## src/rtl/fpu_pkg.sv

```systemverilog
// fpu_pkg: FPU op/state encodings, default core latencies and the op-to-latency lookup
package fpu_pkg;
  typedef enum logic [3:0] {
    OP_ADD = 4'd0,
    OP_SUB = 4'd1,
    OP_MUL = 4'd2,
    OP_DIV = 4'd3,
    OP_ABS = 4'd4,
    OP_NEG = 4'd5
  } fpu_op_t;
  typedef enum logic [1:0] {IDLE, EXEC, WB} fpu_state_t;
  localparam int LAT_ADD_DEF = 2;
  localparam int LAT_MUL_DEF = 4;
  localparam int LAT_DIV_DEF = 16;
  localparam int LAT_SGN_DEF = 1;
  function automatic int lat_of(fpu_op_t op, int la, int lm, int ld, int ls);
    return (op == OP_MUL) ? lm : (op == OP_DIV) ? ld : (op == OP_ABS || op == OP_NEG) ? ls : la;
  endfunction
endpackage

```

## src/rtl/fpu_sequencer_if.sv

```systemverilog
// fpu_sequencer_if: decoder inputs, FPU core handshake and FP write-back bundle (slave = sequencer, master = CPU/core side)
interface fpu_sequencer_if;
  logic [3:0]  fpu_control;
  logic        fp_regwrite;
  logic        mem_to_fp;
  logic [4:0]  fd;
  logic [31:0] fs_data;
  logic [31:0] ft_data;
  logic [3:0]  core_op;
  logic [31:0] core_a;
  logic [31:0] core_b;
  logic        core_start;
  logic [31:0] core_result;
  logic        stall;
  logic        fp_we;
  logic [4:0]  fp_waddr;
  logic [31:0] fp_wdata;
  logic        fpu_illegal;
  modport slave (
    input  fpu_control, fp_regwrite, mem_to_fp, fd, fs_data, ft_data, core_result,
    output core_op, core_a, core_b, core_start, stall, fp_we, fp_waddr, fp_wdata, fpu_illegal
  );
  modport master (
    output fpu_control, fp_regwrite, mem_to_fp, fd, fs_data, ft_data, core_result,
    input  core_op, core_a, core_b, core_start, stall, fp_we, fp_waddr, fp_wdata, fpu_illegal
  );
endinterface

```

## src/rtl/fpu_lat_counter.sv

```systemverilog
// fpu_lat_counter: loadable saturating down-counter with zero flag (clk, reset, load, load_val, dec -> cnt, zero)
module fpu_lat_counter #(
  parameter int W = 5
) (
  input  logic         clk,
  input  logic         reset,
  input  logic         load,
  input  logic [W-1:0] load_val,
  input  logic         dec,
  output logic [W-1:0] cnt,
  output logic         zero
);
  logic [W-1:0] cnt_q, cnt_d;
  always_comb cnt_d = load ? load_val : (dec && cnt_q != '0) ? cnt_q - 1'b1 : cnt_q;
  always_ff @(posedge clk)
    if (reset) cnt_q <= '0;
    else cnt_q <= cnt_d;
  assign cnt  = cnt_q;
  assign zero = cnt_q == '0;
endmodule

```

## src/rtl/fpu_sequencer.sv

```systemverilog
// fpu_sequencer: IDLE/EXEC/WB sequencer driving a fixed-latency FPU core, stalling the CPU and writing the result back (clk, reset, io)
module fpu_sequencer
  import fpu_pkg::*;
#(
  parameter int LAT_ADD = LAT_ADD_DEF,
  parameter int LAT_MUL = LAT_MUL_DEF,
  parameter int LAT_DIV = LAT_DIV_DEF,
  parameter int LAT_SGN = LAT_SGN_DEF
) (
  input logic             clk,
  input logic             reset,
  fpu_sequencer_if.slave  io
);
  localparam int LMAX_AM = (LAT_ADD > LAT_MUL) ? LAT_ADD : LAT_MUL;
  localparam int LMAX_DS = (LAT_DIV > LAT_SGN) ? LAT_DIV : LAT_SGN;
  localparam int LMAX    = (LMAX_AM > LMAX_DS) ? LMAX_AM : LMAX_DS;
  localparam int CW      = $clog2(LMAX) + 1;
  fpu_state_t  state_q, state_d;
  fpu_op_t     op_q, op_d;
  logic [4:0]  fd_q, fd_d;
  logic [31:0] a_q, a_d, b_q, b_d, res_q, res_d;
  logic        start_q, start_d, ill_q, ill_d;
  logic        issue, legal, go, done;
  logic [CW-1:0] cnt, cnt_load;
  logic        cnt_zero;
  always_comb begin
    issue    = io.fp_regwrite & ~io.mem_to_fp & (state_q == IDLE);
    legal    = io.fpu_control <= 4'd5;
    go       = issue & legal;
    done     = (state_q == EXEC) & cnt_zero;
    cnt_load = CW'(lat_of(fpu_op_t'(io.fpu_control), LAT_ADD, LAT_MUL, LAT_DIV, LAT_SGN) - 1);
    op_d     = go ? fpu_op_t'(io.fpu_control) : op_q;
    fd_d     = go ? io.fd : fd_q;
    a_d      = go ? io.fs_data : a_q;
    b_d      = go ? io.ft_data : b_q;
    res_d    = done ? io.core_result : res_q;
    start_d  = go;
    ill_d    = issue & ~legal;
    state_d  = go ? EXEC : done ? WB : (state_q == WB) ? IDLE : state_q;
  end
  always_ff @(posedge clk)
    if (reset) begin
      state_q <= IDLE;
      op_q    <= OP_ADD;
      fd_q    <= '0;
      a_q     <= '0;
      b_q     <= '0;
      res_q   <= '0;
      start_q <= 1'b0;
      ill_q   <= 1'b0;
    end else begin
      state_q <= state_d;
      op_q    <= op_d;
      fd_q    <= fd_d;
      a_q     <= a_d;
      b_q     <= b_d;
      res_q   <= res_d;
      start_q <= start_d;
      ill_q   <= ill_d;
    end
  fpu_lat_counter #(.W(CW)) u_cnt (
    .clk      (clk),
    .reset    (reset),
    .load     (go),
    .load_val (cnt_load),
    .dec      (state_q == EXEC),
    .cnt      (cnt),
    .zero     (cnt_zero)
  );
  assign io.core_op     = op_q;
  assign io.core_a      = a_q;
  assign io.core_b      = b_q;
  assign io.core_start  = start_q;
  assign io.stall       = go | (state_q == EXEC);
  assign io.fp_we       = state_q == WB;
  assign io.fp_waddr    = fd_q;
  assign io.fp_wdata    = res_q;
  assign io.fpu_illegal = ill_q;
endmodule

```

## src/flat_wrapper.sv

```systemverilog
// flat-port wrapper written by rule: the top's interface ports become plain ports
module fpu_sequencer_flat import fpu_pkg::*;
#(
  parameter int LAT_ADD = LAT_ADD_DEF,
  parameter int LAT_MUL = LAT_MUL_DEF,
  parameter int LAT_DIV = LAT_DIV_DEF,
  parameter int LAT_SGN = LAT_SGN_DEF
)
  (clk, reset, io_fpu_control, io_fp_regwrite, io_mem_to_fp, io_fd, io_fs_data, io_ft_data, io_core_result, io_core_op, io_core_a, io_core_b, io_core_start, io_stall, io_fp_we, io_fp_waddr, io_fp_wdata, io_fpu_illegal);
  fpu_sequencer_if io_i ();
  input logic clk;
  input logic reset;
  input wire logic [$bits(io_i.fpu_control)-1:0] io_fpu_control;
  input wire logic [$bits(io_i.fp_regwrite)-1:0] io_fp_regwrite;
  input wire logic [$bits(io_i.mem_to_fp)-1:0] io_mem_to_fp;
  input wire logic [$bits(io_i.fd)-1:0] io_fd;
  input wire logic [$bits(io_i.fs_data)-1:0] io_fs_data;
  input wire logic [$bits(io_i.ft_data)-1:0] io_ft_data;
  input wire logic [$bits(io_i.core_result)-1:0] io_core_result;
  output wire logic [$bits(io_i.core_op)-1:0] io_core_op;
  output wire logic [$bits(io_i.core_a)-1:0] io_core_a;
  output wire logic [$bits(io_i.core_b)-1:0] io_core_b;
  output wire logic [$bits(io_i.core_start)-1:0] io_core_start;
  output wire logic [$bits(io_i.stall)-1:0] io_stall;
  output wire logic [$bits(io_i.fp_we)-1:0] io_fp_we;
  output wire logic [$bits(io_i.fp_waddr)-1:0] io_fp_waddr;
  output wire logic [$bits(io_i.fp_wdata)-1:0] io_fp_wdata;
  output wire logic [$bits(io_i.fpu_illegal)-1:0] io_fpu_illegal;
  assign io_i.fpu_control = io_fpu_control;
  assign io_i.fp_regwrite = io_fp_regwrite;
  assign io_i.mem_to_fp = io_mem_to_fp;
  assign io_i.fd = io_fd;
  assign io_i.fs_data = io_fs_data;
  assign io_i.ft_data = io_ft_data;
  assign io_i.core_result = io_core_result;
  assign io_core_op = io_i.core_op;
  assign io_core_a = io_i.core_a;
  assign io_core_b = io_i.core_b;
  assign io_core_start = io_i.core_start;
  assign io_stall = io_i.stall;
  assign io_fp_we = io_i.fp_we;
  assign io_fp_waddr = io_i.fp_waddr;
  assign io_fp_wdata = io_i.fp_wdata;
  assign io_fpu_illegal = io_i.fpu_illegal;
  fpu_sequencer #(.LAT_ADD(LAT_ADD), .LAT_MUL(LAT_MUL), .LAT_DIV(LAT_DIV), .LAT_SGN(LAT_SGN)) u_core (.clk(clk), .reset(reset), .io(io_i));
endmodule
```

## config.mk

```make
export PLATFORM = ihp-sg13g2
export DESIGN_NAME = fpu_sequencer_flat
export DESIGN_NICKNAME = d
export VERILOG_FILES = /design/src/rtl/fpu_pkg.sv /design/src/rtl/fpu_sequencer_if.sv /design/src/rtl/fpu_lat_counter.sv /design/src/rtl/fpu_sequencer.sv /design/src/flat_wrapper.sv
export SDC_FILE = /design/constraint.sdc
export NUM_CORES = 1
export LEC_CHECK = 0
export BUFFER_PORTS_ARGS = -buffer_cell sg13g2_buf_4
export CAP_MARGIN = 10
export CORE_MARGIN = 20
export CORE_UTILIZATION = 45
export DETAILED_ROUTE_END_ITERATION = 7
export PLACE_DENSITY = 0.79
export SLEW_MARGIN = 20
export SYNTH_ARGS = -nofsm -noshare
export SYNTH_HDL_FRONTEND = slang
export SYNTH_SLANG_ARGS = --single-unit
```

## constraint.sdc

```tcl
create_clock -name clk -period 2.2 [get_ports clk]
set_input_delay 0.66 -clock clk [delete_from_list [all_inputs] [get_ports clk]]
set_output_delay 0.66 -clock clk [all_outputs]
set_load 0.01 [all_outputs]
```

Word-level counts from Yosys, hierarchy flattened. Index checks and enable logic that the tools add are counted.

Register bits after elaboration: 114. Bits of input ports: 109. Output and inout bits: 109. Word-level logic and storage cells: 44.

Add/sub/neg operators: 2. Magnitude comparators: 1. Equality and inequality tests: 6. Muxes and demuxes: 8. Bitwise operators: 8. Reduce and logical (&&, ||, !) cells: 9.

Operators with widths (count): $mux 5 (4); $eq 4x2->1 const B (2); $eq 4x3->1 const B (2); $mux 2 (3); $and 1x1->1 (5); $logic_not 5->1 (1); $reduce_bool 5->1 (1); $sub 5x1->5 const B (1); $sub 5x2->5 const B (1); $le 4x3->1 const B (1); $reduce_bool 2->1 (2); $reduce_bool 3->1 (1); $eq 2x1->1 const B (1); $eq 2x2->1 const B (1); $logic_not 2->1 (1); $not 1->1 (2); $reduce_or 2->1 (1); $logic_and 1x1->1 (1); $logic_or 1x1->1 (1); $mux 1 (1); $or 1x1->1 (1).

Logic depth before layout (Yosys ltp). Gate-level depths: netlist of the first run.

Depth in word-level cells: 7. Gate-level depth with buffers: 7. Gate-level depth less buffers: 4.

Modules after synthesis. From an unflattened synthesis of the first run, not the netlist that was laid out.

Cell total of the unflattened synthesis: 522. Area, all modules: 9139.1 um^2.

By module, submodules not included: fpu_sequencer (times used 1, cells an instance 483, area an instance 8553.0 um^2, sequential area each 5339.8 um^2); fpu_lat_counter (times used 1, cells an instance 39, area an instance 586.1 um^2, sequential area each 244.9 um^2).

Worst setup path after synthesis of the first run. OpenSTA, ideal clock, no wires.

Path kind: input to output. From: input io_mem_to_fp. To: output io_stall. Arrival time: 1.075 ns. Data required time: 1.540 ns. Setup slack: 0.465 ns. Cell stages on the path: 4. Path buffers: 1. Path through: or2_1 > buf_4 > or3_1 > nand2_1.

Word-level cells in the longest chain between the ends: 5.

Ends and longest elaborated chain: from (decl) (line flat_wrapper.sv:15) `input wire logic [$bits(io_i.mem_to_fp)-1:0] io_mem_to_fp;`; $not 1->1 (line fpu_sequencer.sv:27) `issue = io.fp_regwrite & ~io.mem_to_fp & (state_q == IDLE);`; $and 1x1->1 (2 in a row) (line fpu_sequencer.sv:27); $and 1x1->1 (line fpu_sequencer.sv:29) `go = issue & legal;`; $or 1x1->1 (line fpu_sequencer.sv:74) `assign io.stall = go | (state_q == EXEC);`; to (decl) (line flat_wrapper.sv:24) `output wire logic [$bits(io_i.stall)-1:0] io_stall;`.

Every way passes these cells.

Final worst setup path of the first run. Same ends and word-level chain as after synthesis.

==> summary.md, run 1 <==
| Metric | Value |
|---|---|
| Wire per inst | `~24 um` |
| Yosys top cell area share | `a little over three fifths` |
| CP Launch Point | `io_mem_to_fp` |
| Die height | `181 um` |
| Final Hold Violating Endpoints | `0` |
| Core area | `19100 um^2` |
| Synth Instances | `approximately 500` |
| Initial core utilization | `a little under half` |
| Number of global-route vias before repair | `around 4800` |
| RSZ-0062 raised after global routing | `no` |
| ANT nets after route | `0` |
| Reg2reg path depth | `6` |
| Final Cycle Share | `roughly 90%` |
| Area contributors post-synth | `dfrbpq_1 63%, nand2_1 11%, o21ai_1 7.5%` |
| Synth Cell Area | `8890 um^2` |
| CP Max Fanout | `7` |
| Tap cells | `0` |
| Global router's overall resource usage | `a little under a tenth` |
| Layout area overhead | `61.5%` |
| Worst slew pin tran | `approximately 0.46 ns` |
| CP Capture Type | `output pin` |
| Min-delay worst type | `flip-flop to flip-flop` |
| Worst-Skew Late Latency | `roughly 0.36 ns` |
| Fin. max-slew vios | `0` |
| Dpl hpwl | `between 15000 and 20000 um` |
| Site Rows | `36` |
| Outcome | `finished with violations` |
| # resized after CTS | `0` |
| Nets@finish | `1019` |
| Die X | `around 180 um` |
| Fmax | `roughly 520 MHz` |
| Final routed DRC violation total | `0` |
| IO Count | `218` |
| Post-synthesis cell type count | `26` |
| CP startpoint kind | `input port` |
| Clk pin slew, worst setup/hold paths | `approximately 0.02 ns` |
| Final Util | `75.3%` |
| H-tree levels | `5` |
| Pre-antenna DRT Iters | `4` |
| Largest area contributor in the netlist | `dfrbpq_1` |
| Commonest cells after routing, fill and taps aside | `217 x buf_4, 139 x nand2_1, 114 x dfrbpq_1, 114 x tiehi, 89 x inv_1` |
| Largest net degree at the start of global routing | `17` |
| Register bit total from synthesis | `between 100 and 150` |
| Synthesis Warnings | `1` |
| Dpl cells | `roughly 860` |
| CTS buffer count | `49` |
| Pins over their fanout limit | `1` |
| Worst R2R Start | `u_core.state_q[1]` |
| Clock Tree Buf Depth | `3` |
| Slew headroom | `between 80% and 90%` |
| Cell Pwr Density | `437 nW/um^2` |
| Worst Path Arrival | `1.27 ns` |
| Global-route wire length before repair | `around 34000 um` |
| WHS Path Cells | `2` |
| Post-route insts no fill | `between 900 and 1000` |
| GP Congestion | `~0.61` |
| CTS tree | `done` |
| Total Wirelength | `22100 um` |
| Via/cell ratio | `between 4 and 5` |
| Initial antenna violation count | `0` |
| Diode count | `0` |
| Final setup violating endpoints | `0` |
| Via count | `4458` |
| Commonest non-fill, non-tap cell in the layout | `buf_4` |
| Final min period | `about 1.9 ns` |
| Share of layout cells above drive strength 1 | `30.0%` |
| Setup TNS | `0 ns` |
| Port Buffer Count | `~220` |
| Die area | `between 30000 and 40000 um^2` |
| Post-CTS setup buffers | `0` |
| Total power draw | `approximately 6300 uW` |
| Seq/Total Area, Yosys | `~63%` |
| Max IR drop VDD | `8540 uV` |
| Setup CP Type | `input port to output pin` |
| Data required, critical path | `1.54 ns` |
| Setup Skew | `around 0.0041 ns` |
| Max-cap viol count | `0` |
| Failing checks | `fanout limit` |
| # hold bufs at CTS | `0` |
| DRT iter0 DRCs | `about 210` |
| Syn_area_per_cell | `between 15 and 20 um^2` |
| Clock root buffer | `buf_8` |
| Global route total overflow | `0` |
| Clock Sinks | `~110` |
| Hold Crit Start | `u_core.io.core_op[3]` |
| Leak | `approximately 0.43 uW` |
[cells in the mapped netlist]
| master | instances |
|---|---|
| dfrbpq_1 | 114 |
| tiehi | 1 |
| o21ai_1 | 74 |
| buf_8 | 11 |
| a21oi_1 | 37 |
| or2_1 | 3 |
| and3_1 | 2 |
| a21o_1 | 1 |
| nand2b_2 | 2 |
| nor4_2 | 1 |
| nand2b_1 | 3 |
| buf_1 | 5 |
| nor2b_2 | 1 |
| nor3_1 | 8 |
| inv_1 | 75 |
| a22oi_1 | 1 |
| nand2_1 | 139 |
| nor4_1 | 5 |
| nor2_1 | 6 |
| buf_2 | 4 |
| nor2b_1 | 1 |
| and2_1 | 1 |
| nor3_2 | 1 |
| or3_1 | 2 |
| buf_4 | 9 |
| nand3_1 | 2 |
[worst max-delay path, stage by stage]
cell and delay, ns:
buf_4 0.06, or2_1 0.16, or3_1 0.22, nand2_1 0.07
buf_4 0.10
[metrics by stage]
stage	instance area, um^2	hold WS, ns	worst slack, ns
finish	14400	0.271	0.270
global route	14400	0.292	0.224
CTS	14400	0.273	0.263
detailed placement	12800	0.264	0.179
global placement	12800	0.264	0.249
floorplan	9710	0.257	0.465
[sequential cells by signal, indices dropped and copies added, names as in the netlist]
register,flops
u_core.io.core_a,32
u_core.io.fp_waddr,5
u_core.io.core_start,1
u_core.state_q,2
u_core.io.fp_wdata,32
u_core.io.fpu_illegal,1
u_core.io.core_b,32
u_core.io.core_op,4
u_core.u_cnt.cnt,5
[final cells by class]
cell class | count | area (um^2)
clock inverter | 14 | 76.2
sequential | 114 | 5580
inverter | 75 | 408
multi-input combinational | 290 | 2430
tie | 114 | 827
fill | 813 | 4710
clock buffer | 49 | 1500
timing repair buffer | 266 | 3530
[cells by family after synthesis]
| kind of cell | Yosys count | share of synthesized area, % |
|---|---|---|
| other | 1 | 0.0816 |
| flip-flops | 114 | 62.8 |
| buffers and inverters | 104 | 9.79 |
| AND/OR/NAND/NOR | 177 | 15.7 |
| AO/OA/AOI/OAI | 113 | 11.6 |
[metal layers]
layer | up-vias | routed length (um) | global-route usage (%)
Metal2 | 1999 | 12900 | 25.2
Metal4 | 0 | 442 | 0.0410
Metal5 | - | 0 | 0
Metal1 | 2394 | - | -
Metal3 | 65 | 8800 | 13.1
[power by group]
part	switching, uW	internal (uW)
Sequential	24.5	2890
Clock	844	2170
Combinational	154	186
Total	1020	5250
[path summary, 6_finish.rpt]
check | slack [ns] | end
max | 0.27 | io_stall
min | 0.27 | u_core.io.core_op[3]
max reg2reg | 0.76 | u_core.io.core_a[18]
min reg2reg | 0.27 | u_core.io.core_op[3]
(Power assumes the default switching activity.)
==> run 2, diff against run 1 <==
--- a/config.mk
+++ b/config.mk
@@ -7,6 +7,7 @@
 export LEC_CHECK = 0
 export BUFFER_PORTS_ARGS = -buffer_cell sg13g2_buf_4
 export CAP_MARGIN = 10
+export CORE_ASPECT_RATIO = 0.5
 export CORE_MARGIN = 20
 export CORE_UTILIZATION = 45
 export DETAILED_ROUTE_END_ITERATION = 7
==> constraint.sdc (replaced) <==
create_clock -name clk -period 2.47 [get_ports clk]
set_input_delay 0.741 -clock clk [delete_from_list [all_inputs] [get_ports clk]]
set_output_delay 0.741 -clock clk [all_outputs]
set_load 0.01 [all_outputs]
==> run 2 against run 1 <==
Effect of this change: register-to-register slack gained 0.23 ns; flip-flop and latch count is the same; die area grew 2.1%; combinational power shrank 11%; setup slack gained 0.11 ns; first-iteration DRC count grew 18%; via count shrank 0.63%; clock power shrank 11%; the flow still finishes with violations (fanout limit); hold slack gained 0.0061 ns; cell count shrank 0.43%; largest power group unchanged; critical path depth is the same.
==> summary.md, run 2 (synthesis gave the netlist of run 1 again) <==
| Metric | Value |
|---|---|
| Final routed DRC violation total | `0 (unchanged)` |
| WHS Path Cells | `2 (unchanged)` |
| CP most frequent cell | `buf_4` |
| Crit path buffers/inverters | `2 (unchanged)` |
| Worst slew pin tran | `0.340 ns (-0.119 ns)` |
| Reg2reg path depth | `7 (+1)` |
| Design area | `14300 um^2 (-0.33%)` |
| Final min period | `roughly 2.1 ns` |
| Global-route wire length before repair | `33300 um (-3.1%)` |
| Pins over their fanout limit | `1 (unchanged)` |
| Initial antenna violation count | `0 (unchanged)` |
| Total Wirelength | `22000 um (-0.61%)` |
| Clock Sinks | `114 (unchanged)` |
| CP startpoint kind | `input port` |
| Setup TNS | `0 ns (unchanged)` |
| Setup slack, reg-to-reg | `0.99 ns (+0.23 ns)` |
| Gate power share | `5.4% (about the same)` |
| Layout area overhead | `61.0%` |
| Pre-antenna DRT Iters | `4 (unchanged)` |
| Wire per inst | `24.0 um (-0.17%)` |
| CP max stage delay | `0.23 ns (about the same)` |
| Diode count | `0 (unchanged)` |
| DRT iter0 DRCs | `245 (+18%)` |
| IO Count | `218 (unchanged)` |
| ANT nets after route | `0 (unchanged)` |
| Max IR drop VDD | `8680 uV (+1.6%)` |
| Commonest cells after routing, fill and taps aside | `217 x buf_4, 139 x nand2_1, 114 x dfrbpq_1, 114 x tiehi, 89 x inv_1` |
| Commonest non-fill, non-tap cell in the layout | `buf_4` |
| Die X | `239 um (+32%)` |
| Clk pin slew, worst setup/hold paths | `0.02 ns (about the same)` |
| Net Sw Frac | `16.3% (-0.032 points)` |
| Hold Crit Start | `u_core.io.core_op[3]` |
| Number of global-route vias before repair | `4543 (-4.8%)` |
| Post-CTS setup buffers | `0 (unchanged)` |
| Share of layout cells above drive strength 1 | `30.0% (-0.087 points)` |
| Die area | `33300 um^2 (+2.1%)` |
| Initial core utilization | `47.5% (+0.84 points)` |
| Leak | `0.405 uW (-5.6%)` |
| Setup WS post-layout | `0.377 ns (+0.107 ns)` |
| Max-cap viol count | `0 (unchanged)` |
| Worst Path Arrival | `1.35 ns (+0.08 ns)` |
| Fmax | `between 400 and 500 MHz` |
| Switch Pwr | `909 uW (-11%)` |
| Placed inst area | `12700 um^2 (-0.37%)` |
| CP Max Fanout | `7 (unchanged)` |
| CP Cell Sequence | `buf_4 > or2_1 > or3_1 > nand2_1 > buf_4` |
| Global router's overall resource usage | `8.81% (-0.40 points)` |
| Clock Power Share | `48.1% (about the same)` |
| CP Capture Type | `output pin` |
| Hold Worst Slack | `0.277 ns (+0.00606 ns)` |
| Worst R2R Start | `u_core.state_q[0]` |
| # hold bufs at CTS | `0 (unchanged)` |
| Outcome | `finished with violations` |
| CP top delay family | `simple AND/OR/NAND/NOR gates` |
| GP Congestion | `0.578 (-4.6%)` |
| Slew headroom | `86.5% (+4.7 points)` |
| Hold EP | `u_core.io.core_op[3]` |
| Final setup violating endpoints | `0 (unchanged)` |
| Setup Skew | `0.00572 ns (+0.00164 ns)` |
| Site Rows | `25 (-31%)` |
| Final Hold Violating Endpoints | `0 (unchanged)` |
| Worst-Skew Late Latency | `0.36 ns (about the same)` |
| Fin. max-slew vios | `0 (unchanged)` |
| Post-Place Setup Slack | `0.380 ns (+0.201 ns)` |
| Cell Pwr Density | `390 nW/um^2 (-11%)` |
| Min-delay worst type | `flip-flop to flip-flop` |
| Tap cells | `0 (unchanged)` |
| Total power draw | `5580 uW (-11%)` |
| Via/cell ratio | `4.83 (-0.20%)` |
| CTS buffer count | `49 (unchanged)` |
| Dpl hpwl | `17800 um (-0.43%)` |
| RR Endpoint | `u_core.io.core_b[14]` |
| # resized after CTS | `0 (unchanged)` |
| Die height | `139 um (-23%)` |
| Via count | `4430 (-0.63%)` |
| Internal power | `4670 uW (-11%)` |
| Filler instances | `790 (-2.8%)` |
| H-tree levels | `5 (unchanged)` |
| Global route total overflow | `0 (unchanged)` |
| Clock Tree Buf Depth | `3 (unchanged)` |
| Nets@finish | `1015 (-0.39%)` |
| Port Buffer Count | `217 (unchanged)` |
| Core area | `18700 um^2 (-1.8%)` |
| CP max-delay cell | `or3_1` |
| RSZ-0062 raised after global routing | `no` |
| Setup CP Type | `input port to output pin` |
| Data required, critical path | `1.73 ns (+0.19 ns)` |
| Largest net degree at the start of global routing | `17 (unchanged)` |
| Clock root buffer | `buf_8` |
| CTS tree | `done` |
| Sequential Power Share | `46.6% (about the same)` |
| Final Cycle Share | `a little over four fifths` |
| Failing checks | `fanout limit` |
run 2: tightest hold or removal path, cell delays in order, from the launching register on:
cell and delay (ns):
dfrbpq_1 0.18, inv_1 0.03, nor2_1 0.03
run 2: per-stage QoR:
stage / util (%) / cells
6_report: 76.4 / 918
5_1_grt: 76.4 / 918
2_1_floorplan: - / 622
4_1_cts: 76.4 / 918
3_3_place_gp: 67.9 / 852
3_5_place_dp: 68.0 / 855
run 2: how the worst max path moves through the flow:
| stage | from | to | slack (ns) | cells past startpoint |
|---|---|---|---|---|
| after floorplan | io_mem_to_fp | io_stall | 0.57 | 4 |
| after global placement | io_mem_to_fp | io_stall | 0.38 | 5 |
| after detailed placement | io_mem_to_fp | io_stall | 0.38 | 5 |
| after CTS | io_mem_to_fp | io_stall | 0.38 | 5 |
| after global routing | io_mem_to_fp | io_stall | 0.35 | 5 |
| final | io_mem_to_fp | io_stall | 0.38 | 5 |
run 2: power groups by stage:
stage	clock network (uW)	registers, uW	logic [uW]
floorplan	0	2620	118
global placement	0	2620	292
detailed placement	0	2620	299
CTS	2710	2600	300
global route	2790	2600	329
finish	2680	2600	301
run 2: final cells by class:
cell class                      instances  area, um^2  area share, %
Sequential cell                       114        5580           39.0
Timing Repair Buffer                  262        3480           24.3
Tie cell                              114         827           5.78
Clock buffer                           49        1500           10.5
Clock inverter                         14        76.2          0.532
Inverter                               75         408           2.85
Multi-Input combinational cell        290        2430           17.0
run 2: metal layers:
layer,wire (um),global-route usage (%),vias up
Metal1,-,-,2393
Metal4,672,0,0
Metal3,7970,11.9,77
Metal2,13400,25.0,1960
Metal5,0,0,-
==> run 3, diff against run 2 <==
--- a/config.mk
+++ b/config.mk
@@ -5,13 +5,14 @@
 export SDC_FILE = /design/constraint.sdc
 export NUM_CORES = 1
 export LEC_CHECK = 0
+export ABC_AREA = 1
 export BUFFER_PORTS_ARGS = -buffer_cell sg13g2_buf_4
 export CAP_MARGIN = 10
 export CORE_ASPECT_RATIO = 0.5
 export CORE_MARGIN = 20
 export CORE_UTILIZATION = 45
 export DETAILED_ROUTE_END_ITERATION = 7
-export PLACE_DENSITY = 0.79
+export PLACE_DENSITY = 0.81
 export SLEW_MARGIN = 20
 export SYNTH_ARGS = -nofsm -noshare
 export SYNTH_HDL_FRONTEND = slang
==> constraint.sdc (replaced) <==
create_clock -name clk -period 1.85 [get_ports clk]
set_input_delay 0.555 -clock clk [delete_from_list [all_inputs] [get_ports clk]]
set_output_delay 0.555 -clock clk [all_outputs]
set_load 0.01 [all_outputs]
==> run 3 against run 2 <==
Effect of this change: the flow still finishes with violations (fanout limit); clock skew about the same; setup slack worse by 0.27 ns; flip-flop and latch count unchanged; area after synthesis up 2.4%; clock power up 34%; largest cell class unchanged; core utilization up 1.5 points; global-route usage up 0.18 points; critical path depth up 3.
==> summary.md, run 3 <==
| Metric | Value |
|---|---|
| Final routed DRC violation total | `0 (unchanged)` |
| Worst-Skew Late Latency | `0.36 ns (about the same)` |
| Top post-synthesis cells by count | `114 x dfrbpq_1, 91 x nand2_1, 84 x inv_1, 74 x o21ai_1, 51 x nor2_1` |
| Total Wirelength | `23200 um (+5.3%)` |
| Most frequent cell after synthesis | `dfrbpq_1` |
| ANT nets after route | `0 (unchanged)` |
| CP max-delay cell | `nor2_1` |
| Commonest non-fill, non-tap cell in the layout | `buf_4` |
| Diode count | `0 (unchanged)` |
| Synth Instances | `523 (+2.8%)` |
| CP top delay family | `simple AND/OR/NAND/NOR gates` |
| Net Sw Frac | `17.1% (+0.83 points)` |
| Cell depth of the worst setup path | `8 (+3)` |
| # hold bufs at CTS | `0 (unchanged)` |
| Setup Skew | `0.00598 ns (+0.000265 ns)` |
| CP Cell Sequence | `buf_4 > inv_1 > nor2_1 > nand2_1 > nor2_1 > inv_1 > nand2_1 > buf_4` |
| Pins over their fanout limit | `1 (unchanged)` |
| Final Cycle Share | `a little over nine tenths` |
| RR Endpoint | `u_core.io.fp_wdata[12]` |
| Via/cell ratio | `4.83 (+0.15%)` |
| Worst R2R Start | `u_core.u_cnt.cnt[0]` |
| Clock Tree Buf Depth | `3 (unchanged)` |
| H-tree levels | `5 (unchanged)` |
| Port Buffer Count | `217 (unchanged)` |
| Layout area overhead | `62.1%` |
| Dpl hpwl | `18100 um (+1.7%)` |
| Largest area contributor in the netlist | `dfrbpq_1` |
| Clock root buffer | `buf_8` |
| Max-cap viol count | `0 (unchanged)` |
| WHS Path Cells | `2 (unchanged)` |
| Reg2reg path depth | `7 (unchanged)` |
| Leak | `0.407 uW (+0.30%)` |
| Multi-input gate area | `2720 um^2 (+12%)` |
| Number of global-route vias before repair | `4720 (+3.9%)` |
| Post-Place Setup Slack | `0.0828 ns (-0.297 ns)` |
| Worst slew pin tran | `0.319 ns (-0.0208 ns)` |
| Setup CP Type | `input port to output pin` |
| Area contributors post-synth | `dfrbpq_1 61%, o21ai_1 7.4%, nand2_1 7.3%` |
| Via count | `4514 (+1.9%)` |
| Initial core utilization | `48.0% (+0.56 points)` |
| Setup WS post-layout | `0.110 ns (-0.267 ns)` |
| CP Capture Type | `output pin` |
| Yosys top cell area share | `61.3% (-1.5 points)` |
| Sequential Power Share | `46.0% (-0.6 points)` |
| Crit path buffers/inverters | `4 (+2)` |
| Largest net degree at the start of global routing | `17 (unchanged)` |
| Global-route wire length before repair | `34300 um (+3.0%)` |
| Tap cells | `0 (unchanged)` |
| Filler instances | `761 (-3.7%)` |
| Fmax | `575 MHz` |
| Initial antenna violation count | `0 (unchanged)` |
| Top FF cell, synth | `dfrbpq_1` |
| Final min period | `about 1.7 ns` |
| Max IR drop VDD | `7830 uV (-9.7%)` |
| Slew headroom | `87.3% (+0.83 points)` |
| Clk pin slew, worst setup/hold paths | `0.02 ns (about the same)` |
| Dpl cells | `871 (+1.9%)` |
| Synthesis Warnings | `1 (unchanged)` |
| Core area | `19000 um^2 (+1.2%)` |
| Clock Power Share | `46.9% (-1.2 points)` |
| Wire per inst | `24.8 um (+3.5%)` |
| Die area | `33900 um^2 (+1.9%)` |
| Switch Pwr | `1310 uW (+44%)` |
| Syn_area_per_cell | `17.4 um^2 (-0.33%)` |
| Clock Sinks | `114 (unchanged)` |
| Cell Pwr Density | `519 nW/um^2 (+33%)` |
| Worst Path Arrival | `1.18 ns (-0.17 ns)` |
| CP Max Fanout | `4 (-3)` |
| Site Rows | `25 (unchanged)` |
| DRT iter0 DRCs | `247 (+0.82%)` |
| Post-route insts no fill | `934 (+1.7%)` |
| Die X | `241 um (+1.0%)` |
| Failing checks | `fanout limit` |
| CP Launch Point | `io_fp_regwrite` |
| Commonest cells after routing, fill and taps aside | `218 x buf_4, 114 x dfrbpq_1, 114 x tiehi, 98 x inv_1, 91 x nand2_1` |
| # resized after CTS | `0 (unchanged)` |
| Die height | `141 um (+0.85%)` |
| Gate power share | `7.1% (+1.7 points)` |
| CP startpoint kind | `input port` |
| Setup TNS | `0 ns (unchanged)` |
| Reg area | `5580 um^2 (unchanged)` |
| RSZ-0062 raised after global routing | `no` |
| Pre-antenna DRT Iters | `4 (unchanged)` |
| Nets@finish | `1031 (+1.6%)` |
| Final setup violating endpoints | `0 (unchanged)` |
| GP Congestion | `0.535 (-7.5%)` |
| Global route total overflow | `0 (unchanged)` |
| Outcome | `finished with violations` |
| IO Count | `218 (unchanged)` |
| CTS buffer count | `49 (unchanged)` |
| CTS tree | `done` |
| Global router's overall resource usage | `8.99% (+0.18 points)` |
| Post-synthesis cell type count | `21 (-19%)` |
| Setup crit end | `io_stall` |
| Setup slack, reg-to-reg | `0.44 ns (-0.55 ns)` |
| Post-CTS setup buffers | `0 (unchanged)` |
| Internal power | `6350 uW (+36%)` |
| Register bit total from synthesis | `114 (unchanged)` |
| Seq/Total Area, Yosys | `61.3% (-1.5 points)` |
| Fin. max-slew vios | `0 (unchanged)` |
| Synth Cell Area | `9110 um^2 (+2.4%)` |
| CP max stage delay | `0.13 ns (-0.10 ns)` |
| Final Hold Violating Endpoints | `0 (unchanged)` |
| Min-delay worst type | `flip-flop to flip-flop` |
| Share of layout cells above drive strength 1 | `37.2% (+7.2 points)` |
| Data required, critical path | `1.29 ns (-0.44 ns)` |
## run 3: cell types whose count changed after synthesis, moves of 12 or more
| cell | change |
|---|---|
| buf_2 | +12 |
| nor2_1 | +45 |
| a21oi_1 | -35 |
| nand2_1 | -48 |
| nor3_2 | +29 |
| nor2_2 | +32 |
## run 3: power groups by stage
stage	registers, uW	clock network, uW	logic [uW]
2_1_floorplan	3560	0	214
3_3_place_gp	3550	0	526
3_5_place_dp	3550	0	538
4_1_cts	3530	3620	544
5_1_grt	3530	3760	591
6_report	3520	3590	543
## run 3: cell type report
type	instances	share of cell area (%)
Clock buffer	49	10.2
Clock inverter	14	0.516
Inverter	85	3.17
Multi-Input combinational cell	296	18.4
Sequential cell	114	37.8
Tie cell	114	5.60
Timing Repair Buffer	262	24.3
## run 3: cells by family (layout without fill, tap and decap cells)
group	after synthesis	in the layout	synth area share, %
other	1	114	0.0797
DFF	114	114	61.3
buffers and inverters	112	410	8.76
AOI/OAI and AO/OA	76	76	7.57
xor gates and xnor gates	2	2	0.319
and+or+nand+nor	218	218	22.0
## run 3: worst reg2reg max path: stages (launching register included)
cell	delay, ns
dfrbpq_1	0.22
nor2_2	0.12
nand3_1	0.16
nor3_2	0.30
buf_2	0.17
buf_1	0.16
nor2_1	0.07
nor3_2	0.09
## run 3: stage by stage
step	cell area, um^2	utilization (%)	total power [uW]	hold slack (ns)
finish	14800	77.9	7660	0.297
global route	14800	77.9	7880	0.309
CTS	14800	77.9	7690	0.300
detailed placement	13200	69.5	4090	0.281
global placement	13200	69.5	4070	0.273
floorplan	9930	-	3770	0.277
## run 3: how the worst min path moves through the flow
stage | from | end
floorplan | u_core.u_cnt.cnt[4] | u_core.u_cnt.cnt[4]
global placement | u_core.io.core_op[3] | u_core.io.core_op[3]
detailed placement | u_core.io.core_op[3] | u_core.io.core_op[3]
CTS | u_core.io.core_a[30] | u_core.io.core_a[30]
global route | u_core.io.core_op[3] | u_core.io.core_op[3]
finish | u_core.io.core_b[18] | u_core.io.core_b[18]
## run 3: routing by layer
metal	wire, um	GRT usage, %	part of all wire (%)
Metal5	0	0	0
Metal4	763	0.105	3.3
Metal3	7950	11.5	34
Metal2	14500	26.2	62
